--- src/rtl/memory_writer.sv ---
// -----------------------------------------------------------------------------
// memory_writer
//
// Purpose:
//   Accepts one store request at a time and writes it into a byte-wide RAM
//   port, least-significant byte first. A store is 1, 2 or 4 bytes long. An
//   illegal length is accepted, performs no RAM access, and is reported with
//   err alongside done. The RAM may stall. A global enable freezes the block.
//
// Ports:
//   clk        in   single clock, rising edge
//   rst        in   asynchronous active-high reset
//   en         in   global enable; 0 freezes all state and blanks ram_en
//   req_valid  in   store request presented
//   len_in     in   [2:0] size code: 0 = 1 byte, 1 = 2 bytes, 2 = 4 bytes
//   addr_in    in   [31:0] store byte address (low ADDR_WIDTH bits used)
//   data_in    in   [31:0] store data, LSB first
//   ready      out  a request can be accepted this cycle
//   done       out  one-cycle completion pulse
//   err        out  one-cycle pulse with done for an illegal length
//   ram_stall  in   RAM cannot take a byte this cycle
//   ram_en     out  RAM access strobe
//   ram_rw_en  out  RAM direction (1 = read, 0 = write); always write
//   addr_out   out  [ADDR_WIDTH-1:0] RAM byte address
//   data_out   out  [7:0] RAM write byte
// -----------------------------------------------------------------------------
module memory_writer #(
    parameter int ADDR_WIDTH = 17
) (
    input  logic                  clk,
    input  logic                  rst,
    input  logic                  en,
    input  logic                  req_valid,
    input  logic [2:0]            len_in,
    input  logic [31:0]           addr_in,
    input  logic [31:0]           data_in,
    output logic                  ready,
    output logic                  done,
    output logic                  err,
    input  logic                  ram_stall,
    output logic                  ram_en,
    output logic                  ram_rw_en,
    output logic [ADDR_WIDTH-1:0] addr_out,
    output logic [7:0]            data_out
);

    typedef enum logic [1:0] {
        IDLE  = 2'd0,
        WRITE = 2'd1,
        DONE  = 2'd2
    } state_t;

    state_t                state_q;
    logic [1:0]            k_q;        // index of the byte currently on the RAM port
    logic [1:0]            last_q;     // index of the final byte (N-1)
    logic [23:0]           rest_q;     // bytes not yet presented, next one in [7:0]
    logic                  ready_q;
    logic                  done_q;
    logic                  err_q;
    logic                  ram_en_q;
    logic [ADDR_WIDTH-1:0] addr_q;
    logic [7:0]            dout_q;
    logic [2:0]            len_dec_s;
    logic [ADDR_WIDTH-1:0] addr_inc_d;

    // Decode the size code into {legal, index of last byte}.
    function automatic logic [2:0] decode_len(input logic [2:0] len);
        logic [2:0] r;
        case (len)
            3'd0:    r = {1'b1, 2'd0};
            3'd1:    r = {1'b1, 2'd1};
            3'd2:    r = {1'b1, 2'd3};
            default: r = {1'b0, 2'd0};
        endcase
        return r;
    endfunction

    // Size decode and next byte address; the add wraps at 2^ADDR_WIDTH.
    always_comb begin
        len_dec_s  = decode_len(len_in);
        addr_inc_d = addr_q + {{(ADDR_WIDTH-1){1'b0}}, 1'b1};
    end

    // Control FSM with registered outputs; nothing moves while en is low.
    always_ff @(posedge clk or posedge rst) begin
        if (rst) begin
            state_q  <= IDLE;
            k_q      <= 2'd0;
            last_q   <= 2'd0;
            rest_q   <= 24'd0;
            ready_q  <= 1'b1;
            done_q   <= 1'b0;
            err_q    <= 1'b0;
            ram_en_q <= 1'b0;
            addr_q   <= {ADDR_WIDTH{1'b0}};
            dout_q   <= 8'd0;
        end else if (en) begin
            done_q <= 1'b0;
            err_q  <= 1'b0;
            case (state_q)
                // ready is high in both states, so a request is taken directly.
                IDLE, DONE: begin
                    if (req_valid) begin
                        if (len_dec_s[2]) begin
                            state_q  <= WRITE;
                            ready_q  <= 1'b0;
                            ram_en_q <= 1'b1;
                            k_q      <= 2'd0;
                            last_q   <= len_dec_s[1:0];
                            addr_q   <= addr_in[ADDR_WIDTH-1:0];
                            dout_q   <= data_in[7:0];
                            rest_q   <= data_in[31:8];
                        end else begin
                            state_q  <= DONE;
                            ready_q  <= 1'b1;
                            ram_en_q <= 1'b0;
                            done_q   <= 1'b1;
                            err_q    <= 1'b1;
                        end
                    end else begin
                        state_q  <= IDLE;
                        ready_q  <= 1'b1;
                        ram_en_q <= 1'b0;
                    end
                end
                // A byte counts as written only in a cycle without stall.
                WRITE: begin
                    if (!ram_stall) begin
                        if (k_q == last_q) begin
                            state_q  <= DONE;
                            ready_q  <= 1'b1;
                            ram_en_q <= 1'b0;
                            done_q   <= 1'b1;
                        end else begin
                            k_q    <= k_q + 2'd1;
                            addr_q <= addr_inc_d;
                            dout_q <= rest_q[7:0];
                            rest_q <= {8'd0, rest_q[23:8]};
                        end
                    end
                end
                default: begin
                    state_q  <= IDLE;
                    ready_q  <= 1'b1;
                    ram_en_q <= 1'b0;
                    k_q      <= 2'd0;
                end
            endcase
        end
    end

    // The strobe is gated in the same cycle by stall and enable.
    assign ram_en    = ram_en_q & en & ~ram_stall;
    assign ram_rw_en = 1'b0;
    assign ready     = ready_q;
    assign done      = done_q;
    assign err       = err_q;
    assign addr_out  = addr_q;
    assign data_out  = dout_q;

    // Address bits above the RAM width are deliberately ignored.
    generate
        if (ADDR_WIDTH < 32) begin : g_unused_addr
            logic unused_addr_s;
            assign unused_addr_s = ^addr_in[31:ADDR_WIDTH];
        end
    endgenerate

endmodule

--- config.mk ---
export PLATFORM = ihp-sg13g2
export DESIGN_NAME = memory_writer
export DESIGN_NICKNAME = d
export VERILOG_FILES = /design/src/rtl/memory_writer.sv
export SDC_FILE = /design/constraint.sdc
export NUM_CORES = 1
export LEC_CHECK = 0
export ABC_AREA = 1
export BUFFER_PORTS_ARGS = -buffer_cell sg13g2_buf_2
export CORE_MARGIN = 20
export CORE_UTILIZATION = 50
export DETAILED_ROUTE_END_ITERATION = 10
export GPL_TIMING_DRIVEN = 0
export MAX_ROUTING_LAYER = Metal4
export PLACE_DENSITY_LB_ADDON = 0.12
export SLEW_MARGIN = 20
export SYNTH_ARGS = -nofsm -noshare
export SYNTH_HDL_FRONTEND = slang
export SYNTH_SLANG_ARGS = --single-unit
--- constraint.sdc ---
create_clock -name clk -period 1.61 [get_ports clk]
set_clock_uncertainty 0.05 [all_clocks]
set_input_delay 0.161 -clock clk [delete_from_list [all_inputs] [get_ports clk]]
set_output_delay 0.161 -clock clk [all_outputs]
set_load 0.03 [all_outputs]
==> run summary, run 1 <==
The top-area cell type share of the netlist area is 0.5327. dfrbpq_1 takes more of the synthesized area than any other cell. Pin placement for this block handled 102 I/O pins. The switching portion of total power was 0.2792.

By area the synthesized netlist is led by dfrbpq_1 (53%), o21ai_1 (14%), nand2_1 (7.8%), inv_1 (5.1%), a21oi_1 (3.4%). The first global-routing pass estimated 19.65 mm of wire. The multiplexer share of the synthesized area is 0.003402, and the synthesized-area fraction occupied by ao, oa, aoi and oai cells is 0.1921.

The run gives 0 as the number of hold-slack violations in the final timing report. The tools report the maximum resistive drop on vdd as 9.022 mV. Fill cells in the final layout number 458.

Leaving out fill and tap cells, the most frequent cells in the layout are buf_2 (88), o21ai_1 (82), nand2_1 (56). The tools report the sequential group share of total power as 0.519. The checks that failed: fanout limit, setup timing.

The die covers 20530 um2. The DRC violations left came out at 0. The worst-skew pair later-pin latency is 340 ps. The worst hold path belongs to the class primary input to register. The detailed-route wire length per cell came out at 25.17 um. The initial antenna violation count came out at 0. Max-cap violations in this run came to 0. In the detailed route, the total length drawn on Metal3 is 5.787 mm. The routed design uses 561 um of Metal4 wire. The signed area change from the synthesized netlist to the final layout works out to 41.12%. The TritonCTS sink count is 58. Once detail routing completed, the nets flagged for antenna violations numbered 0.

The library cell used most frequently in the layout, excluding fill and tap cells, is buf_2. Entering global routing, the biggest net connects 17 pins. The worst setup path is of the register to register kind. The worst reg-to-reg path cell count came out at 15. For this block, the routed nets add up to 13.67 mm of wire. For the antenna cell count, the log shows 0. The run gives 0.1244 as the total routing resource utilization after global routing. The run gives 0.5728 GHz as the maximum achievable frequency. In the final timing run, aggregate negative setup slack is -623.8 ps. STA classifies the critical path endpoint as a register. The total overflow reported by the global router was 0; the length of the first detailed-routing pass in iterations was 4. The cell area after placement is 6309 um2. The detailed router finished its first iteration with 208 violations.

The tools report the placeable core area as 10100 um2. CTS built an H-tree with a depth of 4. The run gives 0.001650 W as the net load switching power. The initial cell density of the core was 0.5284. Fraction of the yosys area taken by sequential cells: 0.5327.

The proportion of layout cells with a drive suffix above 1 was 0.2431. The leakage power summed over all cells came out at 220.9 nW. The tools report the master cell of the clock root buffer as buf_4. No sink is reached through more buffers than the 2 on the longest clock path. Power density over cell area: 785.2 nW/um2. The worst setup path is launched from a register. The die width is 143.3 um, and the register area is 2847 um2. Setup repair after global routing could not meet its margin everywhere.

The fraction of power consumed by the clock network came out at 0.203. The final core utilization is 0.7457, and the post-CTS clock slew at the launch and capture registers of the worst setup and hold paths is 30 ps. The cell count after synthesis was 356. The logs give 0.8965 for the relative max-transition margin and 0 for the tapcell count. In the routed layout, each cell is associated on average with a via count of 5.731.

HPWL after detailed placement: 9.905 mm. The tools report the combinational group share of total power as 0.279. The simple-gate share of the synthesized area was 0.1704.

The run finished, with violations left. After the last flow step, the layout net total stands at 611. The number of warnings issued by yosys was 1. The arrival time at the worst endpoint is 1910 ps. The post-layout worst setup margin was -135.9 ps. At the worst endpoint, the required time is 1780 ps.

Among all flip-flop cells after synthesis, the most frequent one is dfrbpq_1. The wire length on Metal2 was 7.321 mm. By area, the combinational part of the netlist is dominated by compound AO/OA/AOI/OAI gates. Prior to clock tree synthesis, the placed netlist has a worst setup slack of -505.1 ps.

The count of buffers inserted at the top-level ports works out to 85. The minimum period implied by the final worst setup slack was 1746 ps. TritonCTS built the clock tree. For the pin with the worst max-slew slack, the measured transition is 259.5 ps. The netlist uses 22 different library cells.

The weighted congestion at the end of routability-driven global placement is 0.6645, and the number of slew-limit violations in the final report is 0. Setup violations remaining at the end of the flow were counted as 6. The XOR/XNOR share of the synthesized area was 0.01088; the post-synthesis register bit count was 58. A synthesized cell averages 14.98 um2. The synthesized netlist occupies a cell area of 5334 um2. For the synthesized net count, the log shows 428.

After layout, the design draws a total of 0.005911 W. The via count of the first global-routing pass is 2962. The run gives 26 as the number of placement rows. The worst hold path was traced through 3 stages. For the footprint of the multi-input gates, the log shows 2039 um2. Max-fanout violation count: 1. Of all nets on the critical path, the largest fanout is 3. The die is 143.3 um tall.

Cell internal power was estimated by the tool at 0.004260 W. Counting the buffers created by CTS gives 17. The part of the cycle the worst path needs was 1.084. Once layout is done, the placed cells without fillers occupy 7528 um2. Detailed-route via count: 3112.
==> final cells by class <==
type / instances / area share
clock inverters: 6 / 0.004338
clock buffers: 17 / 0.05206
flip-flops and latches: 58 / 0.3782
multi-input cells: 226 / 0.2709
plain buffers: 20 / 0.02989
inverters: 51 / 0.03832
repair buffers: 164 / 0.2254
tie cells: 1 / 0.0009641
==> cells by family after synthesis <==
family          count (synthesis)
compound gates                111
other cells                     1
mux                             1
xor+xnor                        4
simple gates                  110
flops                          58
buf+inv                        71
==> cell usage after synthesis, types with 3 or more instances <==
| cell type | count |
|---|---|
| nor3_1 | 6 |
| nor2_1 | 9 |
| xnor2_1 | 4 |
| nand3_1 | 12 |
| nand4_1 | 4 |
| dfrbpq_1 | 58 |
| a21oi_1 | 20 |
| a22oi_1 | 8 |
| nand2b_1 | 17 |
| nand2_1 | 57 |
| nor3_2 | 3 |
| inv_1 | 50 |
| o21ai_1 | 82 |
| buf_1 | 16 |
==> registers in the layout, summed over array words and instances (netlist names) <==
signal	flops
last_q	2
state_q	2
done	1
k_q	2
addr_out	17
err	1
ready	1
data_out	8
rest_q	24
==> through the flow <==
| step | hold slack, ps | instances |
|---|---|---|
| floorplan | 192.4 | 356 |
| global placement | 224.3 | 441 |
| detailed placement | 229.1 | 469 |
| CTS | 0.6033 | 524 |
| global route | 0.7671 | 543 |
| finish | 9.311 | 543 |
==> worst max-delay path, stage by stage (launching register included) <==
cell and delay, ps:
dfrbpq_2 200, nand2_2 70, nor3_2 140, nand4_1 150
buf_2 140, nor3_2 90, buf_1 100, buf_1 80
buf_1 80, buf_1 80, buf_1 90, buf_1 70
buf_1 80, o21ai_1 90, a21oi_1 90, nor2b_1 50
==> timing repair <==
action,4_1_cts,5_1_grt
hold endpoints to repair,29,4
cloned,0,0
hold buffers,29,4
endpoints found under the setup margin,38,30
resized for setup,13,15
setup buffers,3,28
pin swaps,2,13
==> layer usage <==
layer | part of all wire | up-vias | track usage
Metal1 | - | 1591 | -
Metal2 | 0.54 | 1396 | 0.2308
Metal3 | 0.42 | 125 | 0.1381
Metal4 | 0.041 | 0 | 0
Metal5 | 0 | - | -
==> power by group through the flow <==
| stage | combinational [W] | sequential, W | clock (W) |
|---|---|---|---|
| after floorplan | 0.000707 | 0.00331 | 0 |
| after global placement | 0.00143 | 0.00305 | 0 |
| after detailed placement | 0.00151 | 0.00306 | 0 |
| after CTS | 0.00158 | 0.00305 | 0.00120 |
| after global routing | 0.00179 | 0.00310 | 0.00128 |
| final | 0.00165 | 0.00307 | 0.00120 |
==> path summary, 6_finish.rpt <==
kind	from	endpoint	slack (ps)
max	addr_out[0]	addr_out[8]	-140
max reg2reg	addr_out[0]	addr_out[8]	-140
min in group asynchronous	rst	rest_q[4]	170
min	data_in[22]	rest_q[14]	9
min reg2reg	rest_q[0]	rest_q[0]	240
max in group asynchronous	rst	done	730
No activity file was read; power rests on OpenSTA's default activity.
==> run 2: changes to the inputs <==
Settings changed: CORE_MARGIN 20 to 24.
==> run 2 against run 1 <==
Net effect:
- the flow finishes with violations (fanout limit)
- via count down 2.2%
- global-route usage down 1.0 points
- setup slack better by 150 ps
- critical path depth down 2
- cell count unchanged
- critical path type unchanged
- critical endpoint is now addr_out[15]
- largest power group unchanged
==> run summary, run 2 (synthesized netlist as in run 1, its figures left out) <==
Summing over every cut layer, the via total after detailed routing is 3045. The number of flip-flops in the largest register came out at 24. The worst hold path was traced through 3 stages. Floorplan die height: 151.3 um. The run gives 4 as the level count of the clock H-tree. The die width was 151.3 um.

The relative max-transition margin was 0.9014. After filler insertion, the fill cell instance count of the layout stands at 480. For the length of the first detailed-routing pass in iterations, the log shows 4. After the flow finishes, the layout carries non-filler instances totaling 543. In this run the most used layer during global routing was Metal2. In this run the critical register-to-register path is launched from addr_out[0]. Entering global routing, the biggest net connects 17 pins. The number of placement rows was 26; the part of the cycle the worst path needs was 0.9940.

The count of buffers inserted at the top-level ports was 85; the setup-violating endpoint count in the final report was 0. For the flop-to-flop setup slack, the log shows 10 ps. TritonCTS built the clock tree. Final hold analysis gives a worst-case slack of 9.127 ps. Classification of the worst-slack hold path: primary input to register.

The total area inside the core boundary comes to 10140 um2. The run gives 0.1140 as the total routing resource utilization after global routing. In this run the worst path has a maximum fanout of 5.

The critical path is of the register to register type. The summed negative setup slack over all endpoints is 0 ps, and the max-fanout violation count is 1. After detailed routing, the total wire length is 13.65 mm. The logs give 0 for the initial antenna violation count and 0.2052 for the Metal2 global-route usage.

The Metal4 track demand over resource in global routing was 0.003685. The HPWL after detailed placement is 10.10 mm. STA puts the critical path data arrival time at 1750 ps. The worst-case hold path end point is data_out[7]. After clock tree synthesis, the clock-pin slew on the worst setup and hold paths is 30 ps. The register with the most flip-flops was rest_q.

For this run, the top clock speed supported by timing is 0.6249 GHz. Counting the buffers created by CTS gives 17. The final reports fail on fanout limit. The number of max-cap violations came out at 0. No sink is reached through more buffers than the 2 on the longest clock path. The number of slew-limit violations in the final report came out at 0. The via count of the first global-routing pass was 3138.

The worst setup path is launched from a register. The most common cell after layout, fill and taps aside is buf_2. The flow inserted 0 tap cells.

The power density over cell area was 773.8 nW/um2; the initial cell density of the core was 0.5259. For the TritonCTS sink count, the log shows 58. The flow ran to the end, but the final reports show violations. The worst reg-to-reg path cell count is 13, and the global-route wire length before repair is 21.02 mm.

Using the TritonRoute via totals, the vias-per-cell ratio works out to 5.608. The detailed-route wire length per cell was 25.14 um; the die area was 22890 um2. The endpoint kind of the worst setup timing path was a register. After layout, the design draws a total of 0.005863 W. For this design the static power due to leakage is 214.6 nW. Total I/O pin count: 102.

In this run the remaining antenna-violating nets after routing total 0. In the routed design, unresolved DRC markers number 0. For the Metal3 demand-to-capacity share in global routing, the log shows 0.1289. After the last flow step, the layout net total stands at 611.

The library cells used most frequently in the layout, excluding fill and tap cells, are buf_2 (90), o21ai_1 (82), nand2_1 (55), dfrbpq_1 (55), inv_1 (54). The total overflow reported by the global router is 0, and the signed area change from the synthesized netlist to the final layout is 42.04%. The proportion of layout cells with a drive suffix above 1 is 0.2449, and the weighted congestion at the end of routability-driven global placement is 0.6205. Setup repair after global routing could not meet its margin everywhere. In this run, placement finished with an instance count of 469. The first routing iteration left 191 violations.

STA puts the critical path data required time at 1760 ps. The worst register-to-register path ends at addr_out[15]. The number of antenna diodes in the final layout is 0. The worst path meets setup with 9.677 ps of slack. The number of hold-slack violations in the final timing report is 0. Worst-skew pair later-pin latency: 330 ps. The master cell of the clock root buffer is buf_4. The slew at the pin closest to its max-slew limit was 247.3 ps.

The tools report the maximum resistive drop on vdd as 6.069 mV. The worst hold path begins at data_in[7]. For the placement-stage worst setup slack, the log shows -480.6 ps. Minimum period implied by the final worst setup slack: 1600 ps.
## run 2: cell types whose count changed in the layout (fill, tap and decap cells not counted), sizes merged
| cell | delta |
|---|---|
| buf | -5 |
| dlygate4sd3 | +5 |
## run 2: worst max path at each step
stage / from / to / slack, ps / depth (start not counted)
after global placement: rst / data_out[1] / -280 / 2
after CTS: addr_out[0] / addr_out[16] / 8 / 13
after global routing: addr_out[0] / addr_out[15] / -120 / 13
after floorplan: addr_out[0] / addr_out[16] / 10 / 11
after detailed placement: state_q[0] / rest_q[4] / -480 / 13
final: addr_out[0] / addr_out[15] / 10 / 13
## run 2: what timing repair did
item,4_1_cts,5_1_grt
setup buffers,8,6
endpoints found under the hold margin,34,3
hold buffers,35,3
endpoints found under the setup margin,39,36
pin swaps,5,9
gates resized for setup,15,13
## run 2: worst max-delay path, stage by stage, from the launching register on
cell	delay, ps
dfrbpq_2	200
nand2_2	70
nor3_2	90
nand4_1	100
buf_2	110
nor3_2	80
nand4_1	140
buf_2	120
nor3_2	130
buf_1	120
nand2_2	50
nand2b_1	40
a21oi_1	60
o21ai_1	100
## run 2: cell type report
type                    count  area, um2  share of cell area
clock buffers              17      391.9             0.05172
multi-input cells         226       2041              0.2694
tie cells                   1      7.258           0.0009579
clock inverters             6      32.66            0.004310
flip-flops and latches     58       2847              0.3757
repair buffers            164       1745              0.2304
plain buffers              20      225.0             0.02969
inverters                  51      286.7             0.03784
## run 2: metrics by stage
step,area (um2),util
6_report,7577,0.7470
5_1_grt,7577,0.7470
4_1_cts,7410,0.7306
3_5_place_dp,6309,0.6220
3_3_place_gp,6105,0.6020
2_1_floorplan,5334,-
## run 2: power breakdown
group	internal (W)	switching, W
logic	0.000674	0.000947
registers	0.00283	0.000230
clock network	0.000758	0.000427
## run 2: layer usage
metal	wire length, um	up-vias
Metal1	-	1592
Metal2	6905	1336
Metal3	5927	117
Metal4	819	0
Metal5	0	-
==> run 3: changes to the inputs <==
--- a/config.mk
+++ b/config.mk
@@ -9,3 +9,3 @@
 export BUFFER_PORTS_ARGS = -buffer_cell sg13g2_buf_2
-export CORE_MARGIN = 24
+export CAP_MARGIN = 20
 export CORE_UTILIZATION = 50
==> constraint.sdc (replaced) <==
create_clock -name clk -period 1.61 [get_ports clk]
set_clock_uncertainty 0.05 [all_clocks]
set_input_delay 0.0805 -clock clk [delete_from_list [all_inputs] [get_ports clk]]
set_output_delay 0.0805 -clock clk [all_outputs]
set_load 0.03 [all_outputs]
==> run 3 against run 2 <==
Net effect:
- the flow finishes with violations (fanout limit, setup timing)
- combinational power is 3% higher
- register-to-register slack worse by 20 ps
- fmax is 1.5% lower
- critical path type unchanged
- highest routed layer unchanged
==> run summary, run 3 (synthesized netlist as in run 1, its figures left out) <==
Wire segments on Metal3 add up to 5.672 mm in the final route. Summed over all failing endpoints, the final setup total negative slack is -14.22 ps. The number of hold-slack violations in the final timing report came out at 0. The slew at the pin closest to its max-slew limit came out at 252.8 ps. The HPWL after detailed placement is 9.477 mm. STA classifies the critical path startpoint as a register. On the critical path, the stage with the largest delay is an instance of dfrbpq_2.

The footprint of the multi-input gates is 2027 um2, and the arrival time at the worst endpoint is 1770 ps. The total routing resource utilization after global routing came out at 0.1339. The level count of the clock H-tree was 4. The number of placement rows was 26.

Across the placement rows, the number of tap cells is 0. For the number of slew-limit violations in the final report, the log shows 0. Tracing the worst setup path back leads to its startpoint at addr_out[1]. The run gives 4 as the length of the first detailed-routing pass in iterations.

The total I/O pin count was 102. At the worst endpoint, the required time is 1750 ps. In this run the tool buffered the top-level ports with 85 buffer cells. The tools report the pin count of the biggest net entering global routing as 17.

The placement-stage worst setup slack is -512.5 ps. The tools report the clock tree buffer depth as 2. Ranked by flip-flop count, first place goes to rest_q. Startpoint of the most critical hold path: req_valid. The classification of the worst setup path was register to register. The die is 138.3 um tall. The startpoint identified for the worst register-to-register timing path is addr_out[1]. Leaving out fill and tap cells, the most frequent cells in the layout are buf_2 (88), o21ai_1 (82), nand2_1 (55), dfrbpq_1 (55), inv_1 (54).

The tools report the die area as 19120 um2. Placeable core area: 10100 um2. Endpoint kind of the worst setup timing path: a register. Leaving out fill and tap cells, the most frequent cell in the layout is buf_2.

The tool flagged a number of max-cap violations equal to 0. The proportion of layout cells with a drive suffix above 1 is 0.2295, and the count of placed standard cells in the final layout, fillers left out is 562. The total overflow left after global routing is 0. In this run the clock root is driven by a buf_4. The setup-violating endpoint count in the final report is 1. The run gives 0.5284 as the initial cell density of the core.

Fill cells in the final layout number 454. The tree built by TritonCTS fans out to 58 sinks. The post-layout worst setup margin came out at -14.22 ps. In the final layout, flip-flops and latches occupy 2847 um2. The cell area after placement is 6316 um2, and the power density over cell area is 754.8 nW/um2. In this run the worst hold path is classified as primary input to register. Clock-pin slew was measured on the worst setup and hold paths at 30 ps. The global-route wire length before repair is 20.92 mm. Setup repair after global routing could not meet its margin everywhere.

The analysis attributes to cell leakage a power of 204.4 nW. The final reports fail on fanout limit, setup timing. The tools report the via count of the first global-routing pass as 3319. Detailed-route wire length per cell: 23.57 um. The later pin in the worst-skew pair is clocked with a latency of 330 ps. Wires add up to 13.25 mm. The wire length on Metal4 came out at 412 um. Relative to the synthesized area, the layout overhead comes to 47.01%. TritonCTS built the clock tree. By instance count, the cell type seen most on the critical path is nor3_2. In the final design database the tool counted 630 nets. The flow ran to the end, but the final reports show violations.

The worst-case IR drop observed on VDD is 9.282 mV. After routing the design area is 7842 um2. The relative max-transition margin was 0.8992. Part of the cycle the worst path needs: 1.009. For the detailed-route via count, the log shows 3112. In the final routing, the length of wire on Metal2 measures 7.162 mm. Number of flip-flops in the largest register: 24. The minimum period implied by the final worst setup slack was 1624 ps.

The tools report the count of antenna-violating nets left after detailed routing as 0. Measured along the x axis, the die boundary spans 138.3 um. The logs give 1 for the max-fanout violation count and 17 for the number of CTS-inserted buffers.

Walking the worst path, the cells encountered are nand2_2 > nor3_2 > nand4_1 > buf_2 > nor3_2 > nand4_1 > nor3_2 > buf_1 > nand2_2 > nand2b_1 > a21oi_2 > o21ai_1. 0 antenna diodes ended up in the layout. For this run, design rule violations remaining after detail routing come to 0. For this run, the slowest stage of the critical path takes 200 ps. After detailed placement, the design holds a cell count of 470. Final core utilization: 0.7768. The weighted congestion at the end of routability-driven global placement is 0.6309, and the average via count per standard cell is 5.537. Timing would allow up to 0.6157 GHz. In this run, the number of DRC markers left after iteration 0 of detailed routing was 276.

The initial antenna violation count came out at 0. Along the worst path, the maximum fanout reaches 5.
-- run 3: area by class of cell --
type | instances | share of cell area
multi-input cells | 226 | 0.2584
plain buffers | 20 | 0.02869
clock buffers | 17 | 0.04998
inverters | 51 | 0.03656
repair buffers | 183 | 0.2582
tie cells | 1 | 0.0009255
clock inverters | 6 | 0.004165
flip-flops and latches | 58 | 0.3630
-- run 3: through the flow --
| stage | power [W] | hold WS [ps] |
|---|---|---|
| after floorplan | 0.004016 | 111.9 |
| after global placement | 0.004475 | 199.3 |
| after detailed placement | 0.004551 | 203.7 |
| after CTS | 0.005838 | 19.33 |
| after global routing | 0.006210 | 19.70 |
| final | 0.005919 | 25.09 |
-- run 3: layer usage --
layer   share of wire  track usage
Metal2           0.54       0.2482
Metal3           0.43       0.1485
Metal4          0.031            0
Metal5              0            -
-- run 3: final timing paths --
kind,end,cells past startpoint,slack (ps)
max reg2reg,addr_out[15],12,-10
max,addr_out[15],12,-10
min reg2reg,rest_q[12],2,240
min,err,4,30
min in group asynchronous,rest_q[4],3,130
max in group asynchronous,data_out[2],5,820
-- run 3: what timing repair did --
| action | CTS | global route |
|---|---|---|
| gates resized for setup | 13 | 13 |
| setup buffers | 5 | 11 |
| setup endpoints to repair | 38 | 37 |
| endpoints found under the hold margin | 53 | 0 |
| pin swaps | 3 | 11 |
| hold buffers | 53 | 0 |
-- run 3: power breakdown --
part / switching, W / internal, W
registers: 0.000230 / 0.00283
clock network: 0.000430 / 0.000758
logic: 0.000969 / 0.000705
-- run 3: worst max-delay path: cells and delay by family (launching register included) --
kind | cells | cell delay, ps
buffers and inverters | 2 | 230
AOI/OAI and AO/OA | 2 | 170
DFF | 1 | 200
and+or+nand+nor | 8 | 850
